**src/rtl/cpu_boot_sequencer_if.sv**
```systemverilog
// Bus bundle between the boot sequencer, the program ROM, the CPU
// instruction memory and the CPU core control/status lines.
interface cpu_boot_sequencer_if #(
   parameter int unsigned INSTR_WIDTH = 16,
   parameter int unsigned ADDR_WIDTH  = 8,
   parameter int unsigned CNT_WIDTH   = 7
);
   logic                   start;
   logic [ADDR_WIDTH-1:0]  src_addr;
   logic [INSTR_WIDTH-1:0] src_data;
   logic                   imem_we;
   logic [ADDR_WIDTH-1:0]  imem_addr;
   logic [INSTR_WIDTH-1:0] imem_wdata;
   logic                   cpu_reset;
   logic                   cpu_halt;
   logic                   busy;
   logic                   done;
   logic                   timeout;
   logic [CNT_WIDTH-1:0]   cycle_count;

   // Sequencer side
   modport master (
      input  start, src_data, cpu_halt,
      output src_addr, imem_we, imem_addr, imem_wdata,
             cpu_reset, busy, done, timeout, cycle_count
   );

   // Environment side (ROM, imem, CPU, controller)
   modport slave (
      output start, src_data, cpu_halt,
      input  src_addr, imem_we, imem_addr, imem_wdata,
             cpu_reset, busy, done, timeout, cycle_count
   );
endinterface

```
**src/rtl/cpu_boot_sequencer.sv**
```systemverilog
// Program loader and run controller: copies PROG_LEN words from a synchronous
// ROM into CPU instruction memory, holds the CPU in reset, then runs it until
// halt or until the cycle budget is exhausted.
module cpu_boot_sequencer #(
   parameter int unsigned INSTR_WIDTH  = 16,
   parameter int unsigned ADDR_WIDTH   = 8,
   parameter int unsigned PROG_LEN     = 16,
   parameter int unsigned RESET_CYCLES = 2,
   parameter int unsigned RUN_CYCLES   = 100,
   parameter int unsigned CNT_WIDTH    = $clog2(RUN_CYCLES + 1)
) (
   input  logic                clk,
   input  logic                reset,
   cpu_boot_sequencer_if.master bus
);

   localparam int unsigned HOLD_WIDTH = (RESET_CYCLES > 1) ? $clog2(RESET_CYCLES) : 1;

   localparam logic [ADDR_WIDTH-1:0] LAST_ADDR = ADDR_WIDTH'(PROG_LEN - 1);
   localparam logic [HOLD_WIDTH-1:0] HOLD_LAST = HOLD_WIDTH'(RESET_CYCLES - 1);
   localparam logic [CNT_WIDTH-1:0]  CNT_MAX   = CNT_WIDTH'(RUN_CYCLES);

   typedef enum logic [2:0] {
      S_IDLE,
      S_LOAD,
      S_HOLD,
      S_RUN,
      S_DONE
   } state_t;

   state_t                  state;
   logic                    issue;
   logic [HOLD_WIDTH-1:0]   hold_cnt;
   logic [INSTR_WIDTH-1:0]  wdata_c;

   // Write data passes straight through: the ROM output lines up with the
   // registered write address/enable one cycle after the read was issued.
   assign wdata_c        = bus.src_data;
   assign bus.imem_wdata = wdata_c;

   // Sequencer FSM with registered outputs
   always_ff @(posedge clk) begin
      if (reset) begin
         state           <= S_IDLE;
         issue           <= 1'b0;
         hold_cnt        <= '0;
         bus.src_addr    <= '0;
         bus.imem_we     <= 1'b0;
         bus.imem_addr   <= '0;
         bus.cpu_reset   <= 1'b1;
         bus.busy        <= 1'b0;
         bus.done        <= 1'b0;
         bus.timeout     <= 1'b0;
         bus.cycle_count <= '0;
      end else begin
         bus.imem_we <= 1'b0;
         case (state)
            S_IDLE, S_DONE: begin
               if (bus.start) begin
                  state           <= S_LOAD;
                  issue           <= 1'b1;
                  bus.src_addr    <= '0;
                  bus.busy        <= 1'b1;
                  bus.done        <= 1'b0;
                  bus.timeout     <= 1'b0;
                  bus.cycle_count <= '0;
               end
            end

            S_LOAD: begin
               // Write stage trails the read stage by one cycle
               bus.imem_we   <= issue;
               bus.imem_addr <= bus.src_addr;
               if (issue) begin
                  if (bus.src_addr == LAST_ADDR) begin
                     issue <= 1'b0;
                  end else begin
                     bus.src_addr <= bus.src_addr + ADDR_WIDTH'(1);
                  end
               end
               // Last word is being written this cycle
               if (bus.imem_we && (bus.imem_addr == LAST_ADDR)) begin
                  state    <= S_HOLD;
                  hold_cnt <= '0;
               end
            end

            S_HOLD: begin
               if (hold_cnt == HOLD_LAST) begin
                  state           <= S_RUN;
                  bus.cpu_reset   <= 1'b0;
                  bus.cycle_count <= CNT_WIDTH'(1);
               end else begin
                  hold_cnt <= hold_cnt + HOLD_WIDTH'(1);
               end
            end

            S_RUN: begin
               // Halt takes priority over budget expiry in the same cycle
               if (bus.cpu_halt) begin
                  state         <= S_DONE;
                  bus.cpu_reset <= 1'b1;
                  bus.busy      <= 1'b0;
                  bus.done      <= 1'b1;
                  bus.timeout   <= 1'b0;
               end else if (bus.cycle_count == CNT_MAX) begin
                  state         <= S_DONE;
                  bus.cpu_reset <= 1'b1;
                  bus.busy      <= 1'b0;
                  bus.done      <= 1'b1;
                  bus.timeout   <= 1'b1;
               end else begin
                  bus.cycle_count <= bus.cycle_count + CNT_WIDTH'(1);
               end
            end

            default: begin
               state         <= S_IDLE;
               issue         <= 1'b0;
               bus.cpu_reset <= 1'b1;
               bus.busy      <= 1'b0;
               bus.done      <= 1'b0;
            end
         endcase
      end
   end

endmodule

```
**src/flat_wrapper.sv**
```systemverilog
// flat-port wrapper written by rule: the top's interface ports become plain ports
module cpu_boot_sequencer_flat 
#(
   parameter int unsigned INSTR_WIDTH  = 16,
   parameter int unsigned ADDR_WIDTH   = 8,
   parameter int unsigned PROG_LEN     = 16,
   parameter int unsigned RESET_CYCLES = 2,
   parameter int unsigned RUN_CYCLES   = 100,
   parameter int unsigned CNT_WIDTH    = $clog2(RUN_CYCLES + 1)
)
  (clk, reset, bus_start, bus_src_data, bus_cpu_halt, bus_src_addr, bus_imem_we, bus_imem_addr, bus_imem_wdata, bus_cpu_reset, bus_busy, bus_done, bus_timeout, bus_cycle_count);
  cpu_boot_sequencer_if #(.INSTR_WIDTH(INSTR_WIDTH), .ADDR_WIDTH(ADDR_WIDTH), .CNT_WIDTH(CNT_WIDTH)) bus_i ();
  input  logic clk;
  input  logic reset;
  input wire logic [$bits(bus_i.start)-1:0] bus_start;
  input wire logic [$bits(bus_i.src_data)-1:0] bus_src_data;
  input wire logic [$bits(bus_i.cpu_halt)-1:0] bus_cpu_halt;
  output wire logic [$bits(bus_i.src_addr)-1:0] bus_src_addr;
  output wire logic [$bits(bus_i.imem_we)-1:0] bus_imem_we;
  output wire logic [$bits(bus_i.imem_addr)-1:0] bus_imem_addr;
  output wire logic [$bits(bus_i.imem_wdata)-1:0] bus_imem_wdata;
  output wire logic [$bits(bus_i.cpu_reset)-1:0] bus_cpu_reset;
  output wire logic [$bits(bus_i.busy)-1:0] bus_busy;
  output wire logic [$bits(bus_i.done)-1:0] bus_done;
  output wire logic [$bits(bus_i.timeout)-1:0] bus_timeout;
  output wire logic [$bits(bus_i.cycle_count)-1:0] bus_cycle_count;
  assign bus_i.start = bus_start;
  assign bus_i.src_data = bus_src_data;
  assign bus_i.cpu_halt = bus_cpu_halt;
  assign bus_src_addr = bus_i.src_addr;
  assign bus_imem_we = bus_i.imem_we;
  assign bus_imem_addr = bus_i.imem_addr;
  assign bus_imem_wdata = bus_i.imem_wdata;
  assign bus_cpu_reset = bus_i.cpu_reset;
  assign bus_busy = bus_i.busy;
  assign bus_done = bus_i.done;
  assign bus_timeout = bus_i.timeout;
  assign bus_cycle_count = bus_i.cycle_count;
  cpu_boot_sequencer #(.INSTR_WIDTH(INSTR_WIDTH), .ADDR_WIDTH(ADDR_WIDTH), .PROG_LEN(PROG_LEN), .RESET_CYCLES(RESET_CYCLES), .RUN_CYCLES(RUN_CYCLES), .CNT_WIDTH(CNT_WIDTH)) u_core (.clk(clk), .reset(reset), .bus(bus_i));
endmodule
```
**config.mk**
```make
export PLATFORM = asap7
export DESIGN_NAME = cpu_boot_sequencer_flat
export DESIGN_NICKNAME = d
export VERILOG_FILES = /design/src/rtl/cpu_boot_sequencer_if.sv /design/src/rtl/cpu_boot_sequencer.sv /design/src/flat_wrapper.sv
export SDC_FILE = /design/constraint.sdc
export NUM_CORES = 1
export LEC_CHECK = 0
export ABC_AREA = 1
export BUFFER_PORTS_ARGS = -buffer_cell BUFx4_ASAP7_75t_R
export CORE_UTILIZATION = 58
export CORNER = WC
export DETAILED_ROUTE_END_ITERATION = 8
export PLACE_DENSITY = 0.86
export SLEW_MARGIN = 10
export SYNTH_ARGS = -nofsm -noshare
export SYNTH_HDL_FRONTEND = slang
export SYNTH_SLANG_ARGS = --single-unit
export TNS_END_PERCENT = 20
```
**constraint.sdc**
```tcl
# times in ps, capacitances in fF
create_clock -name clk -period 1170 [get_ports clk]
set_input_delay 0 -clock clk [delete_from_list [all_inputs] [get_ports clk]]
set_output_delay 0 -clock clk [all_outputs]
set_load 2 [all_outputs]
```
==> results.md, run 1 <==
* Outcome: finished, final reports clean
* Initial cell density of the core at 60.2%
* Setup ws final at 683 ps
* Dominant combinational cell family by area after synthesis: compound AO/OA/AOI/OAI gates
* Synthesis-stage register bit count at 33
* Required time worst endpoint at 1228 ps
* # fillers at 277
* Via count of the first global-routing pass at 1,953
* Initial drt markers at 18
* Layout cell share with drive strength beyond 1 at 29.6%
* Power density normalized to cell area at 3300 mW/mm2
* Synthesis Warnings at 1
* DP Wirelength at 394 um
* Setup repair after global routing missed its margin: no
* DRC at 0
* Die Y-Extent at 9.26 um
* CP Capture Point: u_core.bus.src_addr[7]
* Critical Path Start Type: register
* Final Max Tran Viols at 0
* Path type of the worst min-delay path: in2out
* Leakage at 470 nW
* Area of the mapped netlist at 30.6 um2
* Site Rows at 26
* Number of gates given a new drive strength after cts at 0
* Final RePlAce weighted congestion at 0.519
* Wire length of the first global-routing pass at 853 um
* Cell count after synthesis at 270
* Post-Route Setup TNS at 0 ps
* Number of sinks driven by the clock tree at 33
* Distinct cell type count after synthesis at 22
* Worst slew pin tran at 251 ps
* FF-to-FF End: u_core.bus.src_addr[7]
* Clock tree skew after final layout at 8.04 ps
* Sort of element at the end of the critical path: register
* Xor/xnor cell area share of the yosys netlist at 0%
* Final count of hold timing violations at 0
* Post-synthesis compound-gate area fraction at 28.8%
* Max-slew headroom at the worst pin at 21.6%
* Clock-pin slew on the worst setup and hold paths at 56 ps
* H-tree depth at 2
* Grt ovf at 0
* Net total in the final layout at 313
* Max frequency at 2050 MHz
* Pin count of the biggest net entering global routing at 18
* Antenna cells at 0
* Die X-Extent at 9.26 um
* Slowest CP cell: DFFHQNx1_ASAP7_75t_R
* Basic-gate share of the synthesized area counting and, or, nand and nor cells at 26.9%
* Startpoint of the tightest hold check path: bus_src_data[12]
* Total power draw at 0.116 mW
* Clock tree from TritonCTS: done
* Post-synthesis net count at 290
* Layout overhead on the synthesized area at 14.9%
* Port buffer count at 31
* Reg2Reg Depth at 7
* Worst path max stage delay at 119 ps
* MaxCap Viol Count at 0
* Adder-Cell Fraction of Synth Area at 0%
* Total routed wire length on the M2 layer at 205 um
* Sequential-to-total area share from yosys stat at 31.4%
* DR pass1 iterations at 2
* Number of antenna-violating nets in the routed design at 0
* Routed len/inst at 1.51 um
* M3 routed WL at 234 um
* Minimum setup slack after placement at 694 ps
* Final wirelength at 521 um
* Clock Latency Late Sink at 80 ps
* Via total after detailed routing at 2,137
* Startpoint-to-endpoint class of the critical path: reg2reg
* Mapped Avg Cell Area at 0.113 um2
* TritonCTS Buffers at 5
* Highest fanout seen on the critical path at 14
* Flop2flop setup slack at 683 ps
* Crit path DAT at 545 ps
* Clock Tree Buf Depth at 2
* Final setup violation count at 0
* Critical path cell sequence: INVx1 -> NAND2x1 -> NOR2x1 -> INVx1 -> AOI21x1 -> OAI21x1 -> NOR2x1
* Critical path launch point: u_core.state[0]
* Routed wl M4 at 60 um
* Total Die Area at 85.8 um2
* Average via count per standard cell at 6.18
* Source of the worst register-to-register timing path: u_core.state[0]
* Post-route minimum period at 487 ps
* CTS Root Cell: BUFx2_ASAP7_75t_R
* Top-level port count at 64
* Final worst path period share at 41.6%
* Max VDD drop at 900 uV
* Total track usage at 7.70%
* Area of the core at 50.8 um2
[synth_stat cells, drive strengths merged]
cell / number / area, um2
AOI21: 29 / 3.38
AND4: 3 / 0.306
OR2: 1 / 0.0875
NAND2: 34 / 3.09
NAND3: 3 / 0.481
NOR2: 31 / 2.89
BUF: 22 / 1.62
DFFHQN: 33 / 9.62
OR3: 1 / 0.0875
AND2: 6 / 0.525
AO21: 9 / 0.787
NOR3: 2 / 0.321
AND3: 5 / 0.437
INV: 49 / 2.32
AOI211: 1 / 0.175
OA21: 21 / 2.14
OAI21: 20 / 2.33
[area by class of cell]
cell class              instances  area [um2]  share of cell area, %
inverters                      49        2.32                   6.59
clock inverters                 1      0.0729                  0.207
repair buffers                 38        3.67                   10.4
well taps                      52        1.52                   4.31
clock buffers                   7       0.919                   2.61
flip-flops and latches         33        9.62                   27.4
multi-input cells             166        17.0                   48.5
[report_power, final]
part           switching (mW)  internal, mW
registers             0.00427        0.0359
logic                  0.0320        0.0220
clock network         0.00972        0.0116
[routing by layer]
layer | GRT usage [%] | share of wire, %
M2 | 17.7 | 39
M3 | 14.2 | 45
M4 | 3.12 | 12
M5 | 2.76 | 3.8
M6 | 0 | 0
M7 | 0 | 0
[cell families after synthesis]
logic type	count (synthesis)
AOI/OAI and AO/OA	80
DFF	33
and+or+nand+nor	86
buffers and inverters	71
[worst max-delay path, delay by kind of cell, from the launching register on]
kind | cells | cell delay (ps)
buffers and inverters | 2 | 156
and+or+nand+nor | 3 | 124
DFF | 1 | 119
AOI/OAI and AO/OA | 2 | 62
[stage by stage]
step | hold WS, ps | instance area, um2 | std cells | util [%]
2_1_floorplan | 2.64 | 30.6 | 270 | -
3_3_place_gp | 0.0412 | 33.7 | 331 | 66.3
3_5_place_dp | 0.0412 | 33.7 | 331 | 66.3
4_1_cts | 0.0412 | 35.2 | 346 | 69.2
5_1_grt | 0.0497 | 35.2 | 346 | 69.2
6_report | 0.0411 | 35.2 | 346 | 69.2
[state kept, by name, indices dropped and copies added (netlist names)]
register                flops
u_core.bus.timeout          1
u_core.bus.imem_addr        8
u_core.bus.done             1
u_core.bus.imem_we          1
u_core.hold_cnt             1
u_core.bus.cycle_count      7
u_core.state                3
u_core.bus.cpu_reset        1
u_core.issue                1
u_core.bus.busy             1
u_core.bus.src_addr         8
[worst min path at each step]
stage | to | depth (start not counted)
floorplan | u_core.bus.timeout | 1
global placement | bus_imem_wdata[0] | 0
detailed placement | bus_imem_wdata[0] | 0
CTS | bus_imem_wdata[0] | 0
global route | bus_imem_wdata[7] | 0
finish | bus_imem_wdata[12] | 0
[what timing repair did]
| action | 4_1_cts | 5_1_grt |
|---|---|---|
| setup buffers | 0 | 0 |
| hold buffers | 7 | 0 |
| hold endpoints to repair | 15 | 0 |
[placed cells by master, fill, tap and decap left out, drive strengths merged]
cell type,netlist,final
OR3,1,1
INV,49,50
AND4,3,3
OR2,1,1
OA21,21,21
BUF,22,45
AND3,5,5
AOI211,1,1
DFFHQN,33,33
OAI21,20,20
NAND3,3,3
AO21,9,9
NAND2,34,34
AND2,6,6
NOR2,31,31
NOR3,2,2
AOI21,29,29
Note: power is estimated with default switching activity, not from simulation.
==> run 2: changes to the inputs <==
--- a/config.mk
+++ b/config.mk
@@ -5,12 +5,12 @@
 export SDC_FILE = /design/constraint.sdc
 export NUM_CORES = 1
 export LEC_CHECK = 0
-export ABC_AREA = 1
+export ABC_AREA = 0
 export BUFFER_PORTS_ARGS = -buffer_cell BUFx4_ASAP7_75t_R
-export CORE_UTILIZATION = 58
+export CORE_UTILIZATION = 53
 export CORNER = WC
 export DETAILED_ROUTE_END_ITERATION = 8
-export PLACE_DENSITY = 0.86
+export PLACE_DENSITY = 0.8
 export SLEW_MARGIN = 10
 export SYNTH_ARGS = -nofsm -noshare
 export SYNTH_HDL_FRONTEND = slang
==> constraint.sdc (replaced) <==
# times in ps, capacitances in fF
create_clock -name clk -period 465 [get_ports clk]
set_input_delay 0 -clock clk [delete_from_list [all_inputs] [get_ports clk]]
set_output_delay 0 -clock clk [all_outputs]
set_load 2 [all_outputs]
==> results.md, run 2 <==
* Top-level port count at 64
* Minimum setup slack after placement at 51.2 ps
* Final count of hold timing violations at 0
* Required time worst endpoint at 530 ps
* Register area at 9.62 um2
* Worst slew pin tran at 138 ps
* Highest-count cells in the layout ignoring fill and taps: INVx1_ASAP7_75t_R, DFFHQNx1_ASAP7_75t_R, BUFx4_ASAP7_75t_R
* Power density normalized to cell area at 8540 mW/mm2
* Die X-Extent at 9.47 um
* Max-slew headroom at the worst pin at 56.8%
* Combinational share of power at 44.3%
* Endpoint of the worst hold-timing path: bus_imem_wdata[11]
* Source of the worst register-to-register timing path: u_core.state[2]
* Port buffer count at 31
* Antenna cells at 0
* Dominant cell type by area after synthesis: DFFHQNx1_ASAP7_75t_R
* Layout overhead on the synthesized area at 13.3%
* Number of gates given a new drive strength after cts at 0
* Highest fanout seen on the critical path at 10
* Cell with the most instances after synthesis: INVx1_ASAP7_75t_R
* Via total after detailed routing at 2,234
* Async SR Flop Fraction at 0%
* Final RePlAce weighted congestion at 0.528
* Startpoint-to-endpoint class of the critical path: reg2reg
* Die Y-Extent at 9.47 um
* DRC at 0
* Final hold slack at 0.0404 ps
* Worst path most repeated cell: OR3x1_ASAP7_75t_R
* Initial cell density of the core at 54.8%
* Final worst path period share at 95.5%
* Relative contribution of sequential cells to total power at 33.7%
* # fillers at 295
* Final setup violation count at 0
* Pin count of the biggest net entering global routing at 18
* Area of the mapped netlist at 29.5 um2
* Switching power total at 0.0979 mW
* Critical Path Start Type: register
* Setup ws final at 21.0 ps
* Total stage count of the critical path at 6
* Wire length of the first global-routing pass at 898 um
* DP Wirelength at 400 um
* Site Rows at 27
* Startpoint of the tightest hold check path: bus_src_data[11]
* Mapped Avg Cell Area at 0.117 um2
* Setup repair after global routing missed its margin: no
* Layout cell share with drive strength beyond 1 at 34.2%
* Sequential-to-total area share from yosys stat at 32.6%
* Post-Route Setup TNS at 0 ps
* Clock network fraction of design power at 22.0%
* Clock-pin slew on the worst setup and hold paths at 52 ps
* Average via count per standard cell at 6.92
* Critical path cell sequence: INVx2 -> OR3x1 -> OR3x1 -> OR3x1 -> AOI21x1 -> BUFx2
* Routed len/inst at 1.70 um
* Final Max Tran Viols at 0
* Clock Latency Late Sink at 78 ps
* Buffers inserted during post-CTS setup optimization at 0
* Synthesis Warnings at 1
* Top-area cell type share of the netlist area at 32.6%
* Via count of the first global-routing pass at 2,033
* Area of the core at 53.9 um2
* Top Registers: u_core.bus.imem_addr: 8 flops, u_core.bus.src_addr: 8 flops, u_core.bus.cycle_count: 7 flops
* Max VDD drop at 2510 uV
* Leading cell type in the layout, fill and taps excluded: INVx1_ASAP7_75t_R
* Total Die Area at 89.6 um2
* Total power draw at 0.286 mW
* CP delay by family, top: simple AND/OR/NAND/NOR gates
* Reg2Reg Depth at 6
* MaxCap Viol Count at 0
* Hold Crit Depth at 0
* Worst path max stage delay at 137 ps
* Leakage at 470 nW
* Number of antenna-violating nets in the routed design at 0
* Switching power share of the total at 34.3%
* Total track usage at 7.86%
* Cell count after synthesis at 252
* H-tree depth at 2
* Crit path DAT at 509 ps
* Clock tree skew after final layout at 7.25 ps
* Slowest CP cell: DFFHQNx1_ASAP7_75t_R
* Flop2flop setup slack at 21 ps
* Post-synthesis net count at 272
* Net total in the final layout at 288
* Post-route minimum period at 444 ps
* Number of sinks driven by the clock tree at 33
* P_int at 0.187 mW
* Max frequency at 2250 MHz
* Area contributors post-synth: DFFHQNx1_ASAP7_75t_R, BUFx2_ASAP7_75t_R, OR3x1_ASAP7_75t_R, AOI21x1_ASAP7_75t_R, INVx1_ASAP7_75t_R
* Final wirelength at 549 um
* Initial drt markers at 83
* Outcome: finished, final reports clean
* TritonCTS Buffers at 5
* Clock tree from TritonCTS: done
* Count of hold buffers inserted by post-cts repair at 8
* FF-to-FF End: u_core.bus.cycle_count[1]
* DR pass1 iterations at 4
* Synthesis-stage register bit count at 33
* Grt ovf at 0
* Path type of the worst min-delay path: in2out
* Clock Tree Buf Depth at 2
* CP Buf/Inv Count at 2
* CTS Root Cell: BUFx2_ASAP7_75t_R
* Dominant synthesized flop cell: DFFHQNx1_ASAP7_75t_R
* Top cells by instance count after synthesis: INVx1_ASAP7_75t_R, DFFHQNx1_ASAP7_75t_R, BUFx2_ASAP7_75t_R
* Distinct cell type count after synthesis at 33
* Area of the multi-input gates at 14.7 um2
* Sort of element at the end of the critical path: register
[run 2: cell type report]
cell class | instances | area share, %
Multi-Input combinational cell | 139 | 44.0
Clock buffer | 8 | 3.62
Tap cell | 54 | 4.71
Inverter | 39 | 5.32
Sequential cell | 33 | 28.8
Timing Repair Buffer | 50 | 13.6
[run 2: cells by family after synthesis]
group,synth area share [%]
buffers and inverters,17.6
AND/OR/NAND/NOR,24.8
XOR/XNOR,0.543
AO/OA/AOI/OAI,24.5
flip-flops,32.6
[run 2: worst max-delay path by stage]
stage | startpoint | to | slack (ps)
CTS | u_core.state[2] | u_core.bus.cycle_count[1] | 34
floorplan | u_core.state[0] | u_core.bus.cycle_count[0] | 55
global placement | u_core.state[0] | u_core.bus.src_addr[4] | 52
global route | u_core.state[2] | u_core.bus.cycle_count[1] | 13
finish | u_core.state[2] | u_core.bus.cycle_count[1] | 21
detailed placement | u_core.state[0] | u_core.bus.src_addr[4] | 51
[run 2: metrics by stage]
stage,utilization [%],instances,instance area [um2]
after floorplan,-,252,29.5
final,62.0,323,33.5
after global placement,58.7,307,31.7
after detailed placement,58.7,307,31.7
after global routing,62.0,323,33.5
after CTS,62.0,323,33.5
[run 2: routing by layer]
layer	track usage (%)	vias to the layer above	routed length, um
M1	-	863	-
M2	17.1	1172	205
M3	15.1	136	258
M4	2.54	59	57
M5	3.58	4	28
M6	0.149	0	0
M7	0	-	0
[run 2: power by group through the flow]
stage,logic (mW),registers (mW),clock network (mW)
final,0.127,0.0962,0.0628
after global routing,0.132,0.0971,0.0654
after CTS,0.126,0.0962,0.0631
after detailed placement,0.124,0.0994,0
after global placement,0.124,0.0990,0
after floorplan,0.119,0.0956,0
==> run 3: changes to the inputs <==
--- a/config.mk
+++ b/config.mk
@@ -7,10 +7,12 @@
 export LEC_CHECK = 0
 export ABC_AREA = 0
 export BUFFER_PORTS_ARGS = -buffer_cell BUFx4_ASAP7_75t_R
+export CORE_ASPECT_RATIO = 1.5
 export CORE_UTILIZATION = 53
 export CORNER = WC
 export DETAILED_ROUTE_END_ITERATION = 8
 export PLACE_DENSITY = 0.8
+export SKIP_LAST_GASP = 1
 export SLEW_MARGIN = 10
 export SYNTH_ARGS = -nofsm -noshare
 export SYNTH_HDL_FRONTEND = slang
==> results.md, run 3 (synthesized netlist as in run 2, its figures left out) <==
* Port buffer count at 31
* Clock tree skew after final layout at 7.71 ps
* Relative contribution of sequential cells to total power at 36.3%
* Slowest CP cell: DFFHQNx1_ASAP7_75t_R
* CP Buf/Inv Count at 1
* Final setup violation count at 0
* Final Max Tran Viols at 0
* Clock Latency Late Sink at 78 ps
* Buffers inserted during post-CTS setup optimization at 0
* Die X-Extent at 8.10 um
* Combinational share of power at 47.0%
* Placed Area at 31.9 um2
* Layout cell share with drive strength beyond 1 at 33.7%
* Source of the worst register-to-register timing path: u_core.state[0]
* CP delay by family, top: flip-flops
* Setup repair after global routing missed its margin: no
* Pin count of the biggest net entering global routing at 18
* Average via count per standard cell at 6.56
* Wire length of the first global-routing pass at 959 um
* Sort of element at the end of the critical path: register
* H-tree depth at 2
* Layout overhead on the synthesized area at 12.8%
* Reg2Reg Depth at 5
* Net total in the final layout at 286
* Fin util at 61.8%
* # fillers at 309
* TritonCTS Buffers at 5
* Switching power total at 0.0984 mW
* Flop2flop setup slack at 36 ps
* DRC at 0
* DR pass1 iterations at 3
* Clock Tree Buf Depth at 2
* DP Wirelength at 437 um
* Final Instance Area at 33.3 um2
* Via count of the first global-routing pass at 2,123
* Post-Route Setup TNS at 0 ps
* Endpoint of the worst hold-timing path: bus_imem_wdata[10]
* Total Die Area at 90.2 um2
* Grt ovf at 0
* Final count of hold timing violations at 0
* Path type of the worst min-delay path: in2out
* Total track usage at 8.27%
* P_int at 0.169 mW
* Startpoint of the tightest hold check path: bus_src_data[10]
* Critical Path Start Type: register
* Max-slew headroom at the worst pin at 54.0%
* Outcome: finished, final reports clean
* Hold Crit Depth at 0
* Max frequency at 2330 MHz
* Clock tree from TritonCTS: done
* Startpoint-to-endpoint class of the critical path: reg2reg
* Top Registers: u_core.bus.imem_addr: 8 flops, u_core.bus.src_addr: 8 flops, u_core.bus.cycle_count: 7 flops
* Power density normalized to cell area at 8050 mW/mm2
* Critical path cell sequence: BUFx2 -> OR3x1 -> AOI21x1 -> AND4x1 -> AO221x1
* Clock network fraction of design power at 16.7%
* Final worst path period share at 92.3%
* Via total after detailed routing at 2,184
* MaxCap Viol Count at 0
* Initial cell density of the core at 54.8%
* Routed len/inst at 1.75 um
* Antenna cells at 0
* Highest-count cells in the layout ignoring fill and taps: INVx1_ASAP7_75t_R, DFFHQNx1_ASAP7_75t_R, BUFx4_ASAP7_75t_R
* FF-to-FF End: u_core.bus.src_addr[4]
* Max VDD drop at 2100 uV
* CTS Root Cell: BUFx2_ASAP7_75t_R
* Post-route minimum period at 429 ps
* Top-level port count at 64
* Area of the core at 53.9 um2
* Final wirelength at 582 um
* Switching power share of the total at 36.7%
* Worst slew pin tran at 147 ps
* Required time worst endpoint at 522 ps
* Die Y-Extent at 11.1 um
* Number of sinks driven by the clock tree at 33
* Initial drt markers at 56
* Worst path max stage delay at 127 ps
* Final RePlAce weighted congestion at 0.555
* Site Rows at 33
* Crit path DAT at 487 ps
* Leading cell type in the layout, fill and taps excluded: INVx1_ASAP7_75t_R
* Number of antenna-violating nets in the routed design at 0
* Clock-pin slew on the worst setup and hold paths at 51 ps
* Leakage at 460 nW
* Highest fanout seen on the critical path at 10
==> run 3: cell type report <==
cell class / count / area, um2 / share of cell area [%]
Clock buffer: 8 / 0.802 / 2.41
Inverter: 39 / 1.78 / 5.34
Multi-Input combinational cell: 139 / 14.7 / 44.2
Sequential cell: 33 / 9.62 / 28.9
Tap cell: 66 / 1.92 / 5.78
Timing Repair Buffer: 48 / 4.48 / 13.4
==> run 3: routing by layer <==
metal  vias to the layer above  global-route usage (%)  wire length [um]
M7                           -                       0                 0
M6                           0                  0.0723                 0
M5                           2                    3.43                27
M4                          58                    2.28                41
M3                         126                    19.0               319
M2                        1139                    15.1               193
M1                         859                       -                 -
==> run 3: power by group through the flow <==
stage	Combinational, mW	Clock, mW	Sequential (mW)
after detailed placement	0.125	0	0.100
after global placement	0.124	0	0.100
after floorplan	0.119	0	0.0956
after CTS	0.126	0.0446	0.0972
after global routing	0.131	0.0468	0.0981
final	0.126	0.0447	0.0973
==> run 3: worst register-to-register path: stages, from the launching register on <==
cell and delay, ps:
DFFHQNx1_ASAP7_75t_R 127, BUFx2_ASAP7_75t_R 68, OR3x1_ASAP7_75t_R 68, AOI21x1_ASAP7_75t_R 60, AND4x1_ASAP7_75t_R 56, AO221x1_ASAP7_75t_R 31
==> run 3: how the worst max path moves through the flow <==
stage,slack [ps],from,to,depth (start not counted)
CTS,41,u_core.state[0],u_core.bus.src_addr[4],5
detailed placement,47,u_core.state[1],u_core.state[0],5
floorplan,55,u_core.state[0],u_core.bus.cycle_count[0],7
finish,36,u_core.state[0],u_core.bus.src_addr[4],5
global placement,49,u_core.state[0],u_core.bus.src_addr[4],5
global route,25,u_core.state[2],u_core.bus.done,6
==> run 3: timing repair <==
item                                   CTS  global route
gates resized for setup                  0             0
hold buffers                             8             0
endpoints found under the hold margin   12             0
==> run 3: metrics by stage <==
stage / instances / total power, mW / worst slack [ps] / hold WS [ps]
finish: 333 / 0.268 / 35.6 / 0.0411
global route: 333 / 0.276 / 25.1 / 0.0469
CTS: 333 / 0.268 / 40.9 / 0.0412
detailed placement: 317 / 0.225 / 47.5 / 0.0412
global placement: 317 / 0.224 / 49.3 / 0.0412
floorplan: 252 / 0.215 / 54.9 / 17.5
